File: config.mk
export PLATFORM = asap7
export DESIGN_NAME = bist_controller
export DESIGN_NICKNAME = d
export VERILOG_FILES = /design/src/rtl/bist_pkg.sv /design/src/rtl/lfsr_tpg.sv /design/src/rtl/bist_controller.sv
export SDC_FILE = /design/constraint.sdc
export NUM_CORES = 1
export LEC_CHECK = 0
export BUFFER_PORTS_ARGS = -buffer_cell BUFx2_ASAP7_75t_R
export CORE_MARGIN = 2
export CORE_UTILIZATION = 53
export CORNER = BC
export CTS_BUF_LIST = BUFx2_ASAP7_75t_R
export DETAILED_ROUTE_END_ITERATION = 8
export GPL_ROUTABILITY_DRIVEN = 0
export PLACE_DENSITY = 0.77
export SLEW_MARGIN = 15
export SYNTH_ARGS = -nofsm -noshare
export SYNTH_HDL_FRONTEND = slang
export SYNTH_SLANG_ARGS = --single-unit
File: constraint.sdc
# times in ps, capacitances in fF
create_clock -name clock -period 190 [get_ports clock]
set_clock_uncertainty 20 [all_clocks]
set_input_delay 28.5 -clock clock [delete_from_list [all_inputs] [get_ports clock]]
set_output_delay 28.5 -clock clock [all_outputs]
set_load 0.5 [all_outputs]
File: src/rtl/bist_pkg.sv
`default_nettype none
// ============================================================================
//  Module      : bist_pkg
//  Description : Shared definitions for the BIST loop: controller state
//                encoding, default pattern/signature width and the default
//                LFSR seed and feedback mask (also used by the MISR and its
//                benches).
//  Revision    : 1.0 - initial release
// ============================================================================
package bist_pkg;

    // Default pattern / signature width, shared with the downstream MISR.
    localparam int c_DEFAULT_WIDTH = 4;

    // Default LFSR load value and feedback mask (x^4 + x^3 + 1, period 15).
    localparam logic [c_DEFAULT_WIDTH-1:0] c_DEFAULT_SEED = 4'b0001;
    localparam logic [c_DEFAULT_WIDTH-1:0] c_DEFAULT_TAPS = 4'b1100;

    // Controller state encoding.
    localparam int         c_STATE_W    = 3;
    localparam logic [2:0] c_ST_IDLE    = 3'd0;
    localparam logic [2:0] c_ST_CLEAR   = 3'd1;
    localparam logic [2:0] c_ST_RUN     = 3'd2;
    localparam logic [2:0] c_ST_FLUSH   = 3'd3;
    localparam logic [2:0] c_ST_COMPARE = 3'd4;
    localparam logic [2:0] c_ST_DONE    = 3'd5;

    typedef enum logic [c_STATE_W-1:0] {
        IDLE    = c_ST_IDLE,
        CLEAR   = c_ST_CLEAR,
        RUN     = c_ST_RUN,
        FLUSH   = c_ST_FLUSH,
        COMPARE = c_ST_COMPARE,
        DONE    = c_ST_DONE
    } bist_state_t;

    // An all-zero LFSR state locks up, so a zero seed is replaced by 1.
    function automatic logic [31:0] safeSeed(input logic [31:0] seed);
        return (seed == 32'd0) ? 32'd1 : seed;
    endfunction

endpackage : bist_pkg
`default_nettype wire

File: src/rtl/lfsr_tpg.sv
`default_nettype none
// ============================================================================
//  Module      : lfsr_tpg
//  Description : Fibonacci LFSR test-pattern generator, shifting left.
//                next = {state[WIDTH-2:0], ^(state & TAPS)}.
//  Ports       : clock  - rising-edge clock
//                reset  - synchronous, active-low; loads SEED
//                load   - reload SEED (priority over enable)
//                enable - advance one step
//                state  - current pattern
//  Revision    : 1.0 - initial release
// ============================================================================
module lfsr_tpg
    import bist_pkg::*;
#(
    parameter int               WIDTH = c_DEFAULT_WIDTH,
    parameter logic [WIDTH-1:0] SEED  = WIDTH'(c_DEFAULT_SEED),
    parameter logic [WIDTH-1:0] TAPS  = WIDTH'(c_DEFAULT_TAPS)
) (
    input  logic             clock,
    input  logic             reset,
    input  logic             load,
    input  logic             enable,
    output logic [WIDTH-1:0] state
);

    localparam logic [WIDTH-1:0] c_SEED = WIDTH'(safeSeed(32'(SEED)));

    logic [WIDTH-1:0] r_state;
    logic             w_feedback;

    assign w_feedback = ^(r_state & TAPS);

    always_ff @(posedge clock) begin
        if (!reset) begin
            r_state <= c_SEED;
        end else if (load) begin
            r_state <= c_SEED;
        end else if (enable) begin
            r_state <= {r_state[WIDTH-2:0], w_feedback};
        end
    end

    assign state = r_state;

endmodule : lfsr_tpg
`default_nettype wire

File: src/rtl/bist_controller.sv
`default_nettype none
// ============================================================================
//  Module      : bist_controller
//  Description : BIST sequencer. Clears the MISR, drives NUM_PATTERNS LFSR
//                patterns into the CUT, optionally flushes the CUT pipeline,
//                then captures the MISR signature and compares it with
//                GOLDEN_SIG.
//  Ports       : clock       - rising-edge clock
//                reset       - synchronous, active-low
//                start       - level; starts a run from IDLE or DONE
//                misr_sig    - current MISR signature
//                tpg_pattern - test pattern to the CUT
//                test_mode   - selects tpg_pattern into the CUT
//                misr_rst    - active-high MISR clear
//                busy        - high from CLEAR through COMPARE
//                done        - run complete, results valid
//                pass        - signature matched GOLDEN_SIG (valid with done)
//                signature   - signature captured in COMPARE
//  Revision    : 1.0 - initial release
// ============================================================================
module bist_controller
    import bist_pkg::*;
#(
    parameter int               WIDTH        = c_DEFAULT_WIDTH,
    parameter int               NUM_PATTERNS = 15,
    parameter int               CNT_W        = 8,
    parameter int               PIPE_DEPTH   = 0,
    parameter logic [WIDTH-1:0] SEED         = WIDTH'(c_DEFAULT_SEED),
    parameter logic [WIDTH-1:0] TAPS         = WIDTH'(c_DEFAULT_TAPS),
    parameter logic [WIDTH-1:0] GOLDEN_SIG   = '0
) (
    input  logic             clock,
    input  logic             reset,
    input  logic             start,
    input  logic [WIDTH-1:0] misr_sig,
    output logic [WIDTH-1:0] tpg_pattern,
    output logic             test_mode,
    output logic             misr_rst,
    output logic             busy,
    output logic             done,
    output logic             pass,
    output logic [WIDTH-1:0] signature
);

    // Terminal counts: RUN ends on its last pattern, FLUSH after PIPE_DEPTH
    // cycles. The counter is shared by both phases and zeroed on each exit.
    localparam logic [CNT_W-1:0] c_RUN_LAST   = CNT_W'(NUM_PATTERNS - 1);
    localparam logic [CNT_W-1:0] c_FLUSH_LAST = CNT_W'((PIPE_DEPTH > 0) ? PIPE_DEPTH - 1 : 0);
    localparam bit               c_HAS_FLUSH  = (PIPE_DEPTH > 0);

    bist_state_t      r_state;
    bist_state_t      w_nextState;
    logic [CNT_W-1:0] r_cnt;
    logic             r_done;
    logic             r_pass;
    logic [WIDTH-1:0] r_signature;

    logic             w_testMode;
    logic             w_misrRst;
    logic             w_busy;
    logic             w_lfsrLoad;
    logic             w_lfsrEnable;
    logic [WIDTH-1:0] w_lfsrState;

    // ------------------------------------------------------------------
    // Pattern generator
    // ------------------------------------------------------------------
    lfsr_tpg #(
        .WIDTH (WIDTH),
        .SEED  (SEED),
        .TAPS  (TAPS)
    ) u_lfsrTpg (
        .clock  (clock),
        .reset  (reset),
        .load   (w_lfsrLoad),
        .enable (w_lfsrEnable),
        .state  (w_lfsrState)
    );

    // ------------------------------------------------------------------
    // FSM: state register
    // ------------------------------------------------------------------
    always_ff @(posedge clock) begin
        if (!reset) begin
            r_state <= IDLE;
        end else begin
            r_state <= w_nextState;
        end
    end

    // ------------------------------------------------------------------
    // FSM: next-state logic
    // ------------------------------------------------------------------
    always_comb begin
        w_nextState = r_state;
        case (r_state)
            IDLE: begin
                if (start) begin
                    w_nextState = CLEAR;
                end
            end
            CLEAR: begin
                w_nextState = RUN;
            end
            RUN: begin
                if (r_cnt == c_RUN_LAST) begin
                    if (c_HAS_FLUSH) begin
                        w_nextState = FLUSH;
                    end else begin
                        w_nextState = COMPARE;
                    end
                end
            end
            FLUSH: begin
                if (r_cnt == c_FLUSH_LAST) begin
                    w_nextState = COMPARE;
                end
            end
            COMPARE: begin
                w_nextState = DONE;
            end
            DONE: begin
                // Holding start high here gives back-to-back runs with a
                // single DONE cycle between them.
                if (start) begin
                    w_nextState = CLEAR;
                end
            end
            default: begin
                w_nextState = IDLE;
            end
        endcase
    end

    // ------------------------------------------------------------------
    // FSM: outputs decoded from the current state only
    // ------------------------------------------------------------------
    always_comb begin
        w_testMode   = 1'b0;
        w_misrRst    = 1'b0;
        w_busy       = 1'b0;
        w_lfsrLoad   = 1'b0;
        w_lfsrEnable = 1'b0;
        case (r_state)
            IDLE: begin
                w_misrRst = 1'b1;
            end
            CLEAR: begin
                w_misrRst  = 1'b1;
                w_testMode = 1'b1;
                w_busy     = 1'b1;
                w_lfsrLoad = 1'b1;
            end
            RUN: begin
                w_testMode   = 1'b1;
                w_busy       = 1'b1;
                w_lfsrEnable = 1'b1;
            end
            FLUSH, COMPARE: begin
                // MISR keeps capturing while the CUT pipeline drains; the
                // LFSR holds.
                w_testMode = 1'b1;
                w_busy     = 1'b1;
            end
            DONE: begin
                // MISR neither cleared nor fed, so it keeps its signature.
            end
            default: begin
                w_misrRst = 1'b1;
            end
        endcase
    end

    // ------------------------------------------------------------------
    // Pattern/flush counter and result registers
    // ------------------------------------------------------------------
    always_ff @(posedge clock) begin
        if (!reset) begin
            r_cnt       <= '0;
            r_done      <= 1'b0;
            r_pass      <= 1'b0;
            r_signature <= '0;
        end else begin
            case (r_state)
                CLEAR: begin
                    r_cnt <= '0;
                end
                RUN, FLUSH: begin
                    if (w_nextState != r_state) begin
                        r_cnt <= '0;
                    end else begin
                        r_cnt <= r_cnt + CNT_W'(1);
                    end
                end
                COMPARE: begin
                    r_signature <= misr_sig;
                    r_pass      <= (misr_sig == GOLDEN_SIG);
                    r_done      <= 1'b1;
                end
                default: begin
                end
            endcase
            // A new run invalidates the previous verdict as soon as it is
            // accepted, so done never overlaps busy. The signature is kept
            // until the next COMPARE overwrites it.
            if (w_nextState == CLEAR) begin
                r_done <= 1'b0;
                r_pass <= 1'b0;
            end
        end
    end

    assign tpg_pattern = w_lfsrState;
    assign test_mode   = w_testMode;
    assign misr_rst    = w_misrRst;
    assign busy        = w_busy;
    assign done        = r_done;
    assign pass        = r_pass;
    assign signature   = r_signature;

endmodule : bist_controller
`default_nettype wire

==> results of run 1 <==
state kept, by name, summed over array words and instances (netlist names):
signal,flops
r_state,3
done,1
pass,1
u_lfsrTpg.state,4
r_cnt,8
signature,4
cells in the mapped netlist, types with 2 or more instances:
cell type / instances
INVx1: 22
DFFHQNx1: 21
NOR2x1: 16
OA21x2: 10
OA211x2: 9
AND2x2: 7
OR2x2: 6
BUFx2: 5
NAND2x1: 5
AND4x1: 4
AO21x1: 4
OR3x1: 4
AOI211x1: 3
OR5x1: 3
AND3x1: 2
BUFx4f: 2
BUFx6f: 2
OAI21x1: 2
XNOR2x2: 2
XOR2x2: 2
worst reg2reg max path: stages (launching register included):
cell and delay [ps]:
DFFHQNx2 47, OR5x1 34, OR4x1 33, OA211x2 24, AO21x1 18, AND2x4 13
layout make-up:
| class | instances | area [um2] | area share (%) |
|---|---|---|---|
| Multi-Input combinational cell | 87 | 9.16 | 42.3 |
| Tap cell | 40 | 1.17 | 5.39 |
| Timing Repair Buffer | 46 | 3.82 | 17.7 |
| Sequential cell | 21 | 6.14 | 28.4 |
| Inverter | 23 | 1.05 | 4.86 |
| Clock buffer | 4 | 0.292 | 1.35 |
what timing repair did:
action                                  CTS  global route
gates resized for setup                   4             0
endpoints found under the hold margin     2             0
pin swaps                                 2             4
endpoints found under the setup margin    4             7
setup buffers                             8             0
hold buffers                              1             0
power groups by stage:
| stage | Combinational [mW] | Clock, mW | Sequential (mW) |
|---|---|---|---|
| 2_1_floorplan | 0.0581 | 0 | 0.185 |
| 6_report | 0.0837 | 0.0771 | 0.179 |
| 3_3_place_gp | 0.0765 | 0 | 0.186 |
| 5_1_grt | 0.0872 | 0.0821 | 0.180 |
| 4_1_cts | 0.0838 | 0.0786 | 0.179 |
| 3_5_place_dp | 0.0776 | 0 | 0.186 |
cell usage in the layout, fill, tap and decap left out, types with 2 or more instances in the layout:
| cell type | n |
|---|---|
| XOR2x2 | 2 |
| AND4x1 | 4 |
| OR5x1 | 3 |
| DFFHQNx1 | 20 |
| OR3x1 | 3 |
| BUFx3 | 27 |
| AND2x2 | 7 |
| INVx2 | 3 |
| OAI21x1 | 2 |
| AO21x1 | 3 |
| AOI211x1 | 3 |
| BUFx2 | 22 |
| OA211x2 | 9 |
| INVx1 | 20 |
| OA21x2 | 10 |
| XNOR2x2 | 2 |
| OR2x2 | 6 |
| AND3x1 | 2 |
| NOR2x1 | 16 |
| NAND2x1 | 5 |
worst max-delay path by stage:
stage | start | endpoint | slack, ps | cells after the start
final | r_state[1] | test_mode | -10 | 5
after global routing | r_state[0] | test_mode | -16 | 5
after global placement | r_cnt[4] | r_cnt[7] | -5 | 5
after detailed placement | r_cnt[4] | r_cnt[7] | -7 | 5
after floorplan | r_cnt[0] | r_cnt[7] | -10 | 6
after CTS | r_state[0] | busy | -10 | 5
layer usage:
layer  wire length, um  vias up  track usage (%)
M1                   -      543                -
M2                 122      670             8.40
M3                 168       65             8.74
M4                  21       17             1.75
M5                  14        0             1.39
M6                   0        0                0
M7                   0        -                0
through the flow:
stage | instance area, um2 | hold WS, ps
after floorplan | 17.3 | 8.66
after global placement | 20.5 | 16.1
after detailed placement | 20.5 | 16.8
after CTS | 21.6 | 1.24
after global routing | 21.6 | 2.71
final | 21.6 | 2.03
kinds of logic (layout without fill, tap and decap cells):
group | Yosys count | in the layout
xor gates and xnor gates | 4 | 4
and+or+nand+nor | 52 | 52
DFF | 21 | 21
buffers and inverters | 33 | 73
AOI/OAI and AO/OA | 31 | 31
==> results.md, run 1 <==
* Outcome: complete, but fails checks
* Violated checks: negative setup slack
* CTS Buf Count at 3
* NetSw at 93.2 uW
* DP HPWL at approximately 250 um
* Syn Inst Count at between 100 and 150
* Syn Area/Cell at approximately 0.12 um2
* # setup viols final at 3
* Critical path data arrival time at 151 ps
* Worst r2r path cells at 5
* Worst vdd ir at between 8 and 9 mV
* Clock power share at between 20% and 30%
* WS Path Type: reg2out
* Lkg Pwr at ~16 nW
* Final net count at approximately 190
* Tot Pwr at between 300 and 400 uW
* CORE AREA at 30.3 um2
* Hold Path Sink: pass
* Pwr/cell area at 15700 nW/um2
* Crit path launch type: register
* Unrepaired setup endpoints after global routing: true
* Synth top area share at 35.5%
* Port Buffer Count at 19
* Comb pwr share at between 20% and 30%
* Hold_sp: misr_sig[0]
* Worst Setup End Kind: output pin
* Critical path, cell by cell: INVx2 > OR3x2 > INVx2 > OR2x2 > BUFx3
* Clk Latency, worst-skew pair at between 30 and 40 ps
* Clock period minus worst slack at 200 ps
* Largest net degree at the start of global routing at 17
* Power Internal at 247 uW
* Remaining antenna violation count at 0
* Residual DRC count at 0
* Cell Rows at 20
* H-tree levels at 1
* Synth warn at 1
* Cell count after placement at 208
* Post-synthesis xor/xnor area fraction at 3.72%
* 1st-pass router iterations at 2
* Finished Core Util at between 70% and 80%
* CP most frequent cell: INVx2
* Flop pwr share at a little over half
* Post-synthesis cell type count at 30
* PnR worst setup slack at -9.79 ps
* R2R Path Start: r_cnt[3]
* CP Buf/Inv Count at 3
* Maxcap violations at 0
* Setup WS pre-CTS at -7.05 ps
* Root Driver: BUFx2
* Vias per cell at 5.86
* Main combinational cell family by area after synthesis: simple AND/OR/NAND/NOR gates
* Die ar. at between 90 and 100 um2
* I/O pin count at 20
* Post-Route WL at approximately 330 um
* First-pass GRT wire length at 536 um
* CP top delay family: flip-flops
* Clk slew on worst S/H paths at between 20 and 25 ps
* Max Slew Vio Count at 0
* Top achievable clock speed at 5010 MHz
* Fraction of registers with async set/reset at 0%
* Top cells by area, synth: DFFHQNx1 36%, NOR2x1 8.1%, OA211x2 6.1%
* Share of layout cells above drive strength 1 at roughly 52%
* Drt initial violations at 17
* CTS tree: built
* Clock sinks at 21
* Drt wl/cell at around 1.5 um
* Fin cells at roughly 220
* Slew @ Worst Pin at 48.0 ps
* Reg-to-reg critical path endpoint: r_cnt[7]
* Reg2Reg Setup Slack at between 3 and 4 ps
* Die Ht at around 9.7 um
* Worst endpoint required time at 142 ps
* Clk buf depth at 2
* Syn_nets at ~150
* Post-Syn Area at roughly 17 um2
* Switching Share at 27.4%
* Main synth FF type: DFFHQNx1
* P&R area growth vs syn at 25.4%
* CP max FO at 3
* CP max-delay cell: DFFHQNx1
* Leading area contributor after synthesis: DFFHQNx1
* GRT Util Overall at under 10%
* Ant. Diodes at 0
* CP peak stage delay at ~46 ps
* #FFs+latches synth at 21
* Worst slew margin at 85.0%
* Final period utilization at 105%
* Die width at just under 10 um
* Post-synthesis simple-gate area fraction at roughly 28%
* Number of stages on the worst hold path at 4
* Total Neg Setup Slack at -23.7 ps
* Vias in the first global route at between 1k and 1.5k
* Worst hold-check path type: in2reg
* Final hold vios at 0
* Compound-Gate Fraction of Synth Area at 20.7%
* Initial Util at ~57%
* Fill cell count at 153
* Total gr overflow at 0
* Area share of fa/ha/maj cells after synthesis at 0%
* Via count at between 1k and 1.5k
* Share of the yosys chip area belonging to registers at a little over a third
Power figures use the tool's default switching activity.
==> run 2, diff against run 1 <==
CORE_UTILIZATION = 51   (was 53)
CTS_BUF_LIST = BUFx16f_ASAP7_75t_R   (was BUFx2_ASAP7_75t_R)
PLACE_DENSITY = 0.75   (was 0.77)
TNS_END_PERCENT = 10   (was not set)
==> run 2 against run 1 <==
  * The flow still finishes with violations (negative setup slack)
  * Utilization rose by 0.92 points
  * Sequential power about the same
  * Register-to-register slack got worse by 4 ps
  * Final area is 3.2% higher
  * Critical path type is now reg2reg
  * Fmax increased by 5.1%
  * Critical endpoint is now r_cnt[7]
  * First-iteration DRC count shrank 12%
  * Cell count stayed put
  * Combinational power is 0.8% higher
==> results.md, run 2 (synthesis results as in run 1) <==
* Vias per cell at 6.04
* Cell Rows at 20
* Clk Latency, worst-skew pair at between 20 and 30 ps
* Power Internal at approximately 370 uW
* Clk slew on worst S/H paths at 9 ps
* CP max FO at 3
* Clock sinks at 21
* Clock power share at 44.6%
* Share of layout cells above drive strength 1 at roughly half
* Die width at a little under 10 um
* Die Ht at ~9.8 um
* Worst hold-check path type: in2reg
* Largest net degree at the start of global routing at 17
* Residual DRC count at 0
* Worst r2r path cells at 5
* Final net count at approximately 190
* Slew @ Worst Pin at slightly below 50 ps
* Worst slew margin at ~85%
* Worst endpoint required time at roughly 190 ps
* Worst Setup EP: r_cnt[7]
* CORE AREA at about 31 um2
* GRT Util Overall at ~4.3%
* Top achievable clock speed at 5260 MHz
* Outcome: complete, but fails checks
* Lkg Pwr at around 16 nW
* P&R area growth vs syn at 29.4%
* Wl on M2 at 142 um
* Most frequent cells in the layout: 26 x BUFx3, 21 x INVx1, 20 x DFFHQNx1, 19 x BUFx2, 16 x NOR2x1
* First-pass GRT wire length at ~550 um
* CTS tree: built
* Most common cell after layout, fill and taps aside: BUFx3
* Clock period minus worst slack at 190 ps
* 1st-pass router iterations at 2
* Unrepaired setup endpoints after global routing: true
* R2R Path Start: r_cnt[4]
* WHS at ~6.6 ps
* Root Driver: BUFx16f
* Drt wl/cell at around 1.6 um
* Via count at around 1.3k
* Remaining antenna violation count at 0
* Final period utilization at 100%
* Finished Core Util at between 70% and 80%
* Worst Setup End Kind: register
* Crit path launch type: register
* CTS Buf Count at 3
* Worst setup path start: r_cnt[4]
* DR WL M3 at 163 um
* H-tree levels at 1
* NetSw at roughly 110 uW
* Clk buf depth at 2
* Total gr overflow at 0
* Final hold vios at 0
* Max Slew Vio Count at 0
* Critical path data arrival time at around 190 ps
* PnR worst setup slack at -0.0464 ps
* Routed length on M4 at 28 um
* Initial Util at roughly 56%
* DP HPWL at roughly 260 um
* Flop pwr share at a little under two fifths
* Reg-to-reg critical path endpoint: r_cnt[7]
* Vias in the first global route at 1199
* Maxcap violations at 0
* Switching Share at between 20% and 30%
* Die ar. at between 90 and 100 um2
* # setup viols final at 1
* Violated checks: negative setup slack
* Largest Register: r_cnt
* I/O pin count at 20
* Drt initial violations at 15
* Port Buffer Count at 19
* Pwr/cell area at 21500 nW/um2
* Reg2Reg Setup Slack at -0.05 ps
* Setup WS pre-CTS at about 1.7 ps
* Post-Route WL at 343 um
* WS Path Type: reg2reg
* Ant. Diodes at 0
* Comb pwr share at between 10% and 20%
* Max FFs per register at 8
* Worst vdd ir at about 14 mV
-- run 2: changes by cell type in the layout (fill, tap and decap cells not counted), sizes merged --
cell	delta
BUF	-1
INV	+1
-- run 2: how the worst min path moves through the flow --
stage                     startpoint   end  slack [ps]  cells after the start
after CTS                      start  done           6                      4
after floorplan                reset  done           9                      2
after global placement          done  done          16                      1
final                          start  done           7                      4
after global routing           start  done           8                      4
after detailed placement        done  done          17                      1
-- run 2: area by class of cell --
| class | instances | area, um2 |
|---|---|---|
| Clock inverter | 1 | 0.0583 |
| Fill cell | 145 | 8.59 |
| Multi-Input combinational cell | 87 | 9.16 |
| Inverter | 23 | 1.04 |
| Tap cell | 40 | 1.17 |
| Timing Repair Buffer | 46 | 3.81 |
| Sequential cell | 21 | 6.14 |
| Clock buffer | 3 | 0.962 |
-- run 2: per-stage QoR --
stage,setup TNS [ps],instances,area (um2),power (mW)
6_report,-0.0464,221,22.3,0.480
5_1_grt,-11.7,221,22.3,0.489
4_1_cts,0,221,22.3,0.481
3_5_place_dp,0,211,20.7,0.264
3_3_place_gp,0,211,20.7,0.263
2_1_floorplan,-27.8,141,17.3,0.243
-- run 2: critical path: stages (launching register included) --
cell and delay [ps]:
DFFHQNx1 37, OR5x1 39, OR4x1 34, OA211x2 24, AO21x1 17, AND2x4 13
-- run 2: power by group through the flow --
| stage | Clock (mW) | Sequential [mW] | Combinational, mW |
|---|---|---|---|
| 2_1_floorplan | 0 | 0.185 | 0.0577 |
| 3_3_place_gp | 0 | 0.186 | 0.0770 |
| 3_5_place_dp | 0 | 0.186 | 0.0777 |
| 4_1_cts | 0.215 | 0.182 | 0.0844 |
| 5_1_grt | 0.220 | 0.182 | 0.0879 |
| 6_report | 0.214 | 0.182 | 0.0844 |
-- run 2: routing by layer --
layer,GRT usage (%),vias up,share of wire [%]
M1,-,543,-
M2,9.96,704,41
M3,8.02,77,48
M4,1.50,11,8.2
M5,1.52,0,2.9
M6,0,0,0
M7,0,-,0
-- run 2: repair_timing --
item,CTS,global route
pin swaps,3,2
gates resized for setup,3,1
hold buffers,0,0
setup buffers,6,0
setup endpoints to repair,2,6
==> run 3, diff against run 2 <==
BUFFER_PORTS_ARGS = not set   (was -buffer_cell BUFx2_ASAP7_75t_R)
CORE_UTILIZATION = 55   (was 51)
DONT_BUFFER_PORTS = 1   (was not set)
PLACE_DENSITY = 0.74   (was 0.75)
clock period = 158 ps   (was 190 ps; I/O delays follow)
==> run 3 against run 2 <==
  * The run still ends with negative setup slack unresolved
  * Sequential power increased by 20%
  * Cell count down 2.7%
  * Non-clock buffer count is 6 lower
  * Count of clock-buffer cells in the layout stayed put
  * Final area is 0.65% lower
  * Utilization rose by 2.3 points
  * First-iteration DRC count increased by 6.7%
  * Largest power group unchanged
==> results.md, run 3 (synthesis results as in run 1) <==
* DP HPWL at roughly 260 um
* Drt initial violations at 16
* CP Buf/Inv Count at 0
* Die ar. at slightly above 90 um2
* Most common cell after layout, fill and taps aside: BUFx3
* CTS tree: built
* Routed length on M4 at 39 um
* Outcome: complete, but fails checks
* Wl on M2 at ~120 um
* Ant. Diodes at 0
* Clk slew on worst S/H paths at 8 ps
* Clk Latency, worst-skew pair at between 20 and 30 ps
* Drt wl/cell at 1.52 um
* Fill cell count at approximately 150
* Worst Setup End Kind: register
* Largest Register: r_cnt
* Final period utilization at 121%
* CORE AREA at 29.7 um2
* Unrepaired setup endpoints after global routing: true
* WHS at between 0.7 and 0.8 ps
* P&R area growth vs syn at 28.6%
* Port Buffer Count at 0
* Die width at 9.60 um
* CP peak stage delay at 40 ps
* Clock sinks at 21
* PnR worst setup slack at -33.3 ps
* Cell count after placement at 200
* Via count at 1312
* # setup viols final at 23
* CP max-delay cell: OR5x1
* Violated checks: negative setup slack
* Worst vdd ir at around 25 mV
* Max FFs per register at 8
* Vias in the first global route at approximately 1.3k
* Largest net degree at the start of global routing at 17
* 1st-pass router iterations at 2
* Worst slew margin at between 80% and 90%
* GRT Util Overall at under 10%
* Final hold vios at 0
* Most frequent cells in the layout: 31 x BUFx3, 20 x INVx1, 20 x DFFHQNx1, 16 x NOR2x1, 10 x OA21x2
* Critical path, cell by cell: OR5x1 > OR4x1 > OA211x2 > AO21x1 > AND2x4
* Critical path data arrival time at about 200 ps
* CP max FO at 3
* Initial Util at just under 60%
* CTS Buf Count at 3
* Slew @ Worst Pin at 48.3 ps
* Top achievable clock speed at between 5000 and 6000 MHz
* H-tree levels at 1
* Post-Route WL at roughly 330 um
* Crit path launch type: register
* Maxcap violations at 0
* Vias per cell at a little over 6
* DR WL M3 at around 160 um
* Remaining antenna violation count at 0
* First-pass GRT wire length at around 560 um
* Pwr/cell area at about 26000 nW/um2
* Worst endpoint required time at between 150 and 200 ps
* Max Slew Vio Count at 0
* Final net count at 183
* Lkg Pwr at 16.8 nW
* Fin cells at 215
* Clock period minus worst slack at 191 ps
* Clk buf depth at 2
* Share of layout cells above drive strength 1 at between 50% and 60%
* Area after DPL at just over 20 um2
* Worst hold-check path type: in2reg
* Total gr overflow at 0
* Root Driver: BUFx16f
* Die Ht at around 9.6 um
* Residual DRC count at 0
* I/O pin count at 20
* Tot Pwr at ~570 uW
* Cell Rows at 20
* WS Path Type: reg2reg
* CP top delay family: simple AND/OR/NAND/NOR gates
* Finished Core Util at between 70% and 80%
* Final instance area at between 20 and 25 um2
## run 3: what timing repair did
| item | CTS | global route |
|---|---|---|
| setup endpoints to repair | 23 | 23 |
| gates cloned | 0 | 0 |
| gates resized for setup | 5 | 2 |
| pin swaps | 5 | 11 |
| setup buffers | 3 | 2 |
| endpoints found under the hold margin | 21 | 0 |
| hold buffers | 6 | 0 |
## run 3: cell type report
class	instances	area (um2)	area share [%]
clock inverter	1	0.0437	0.197
multi-input combinational	87	9.21	41.6
inverter	23	1.06	4.80
sequential	21	6.14	27.7
timing repair buffer	40	3.59	16.2
tap	40	1.17	5.26
clock buffer	3	0.962	4.34
## run 3: report_power, final
group	leakage, nW	internal (mW)	switching, mW	total (mW)
combinational	12.3	0.0524	0.0472	0.0997
clock	0.995	0.175	0.0748	0.250
sequential	3.46	0.214	0.00526	0.219
## run 3: worst min-delay path, cell delays in order
cell     delay [ps]
BUFx2            11
NAND2x1           6
OAI21x1          11
AOI21x1           7
## run 3: final timing paths
check / start / end / slack [ps] / cells after the start
max: r_cnt[4] / r_cnt[7] / -33 / 5
min: start / done / 0.8 / 4
max reg2reg: r_cnt[4] / r_cnt[7] / -33 / 5
min reg2reg: done / done / 17 / 1
## run 3: stage by stage
step | setup WS, ps | setup TNS [ps]
3_5_place_dp | -31.2 | -349
5_1_grt | -36.9 | -437
6_report | -33.3 | -363
2_1_floorplan | -42.4 | -450
4_1_cts | -32.7 | -359
3_3_place_gp | -27.7 | -305
## run 3: routing by layer
metal	part of all wire [%]	GRT usage, %	vias to the layer above
M5	4.0	0.638	0
M1	-	-	531
M3	47	9.51	79
M6	0	0	0
M7	0	0	-
M2	36	9.30	687
M4	12	2.21	15
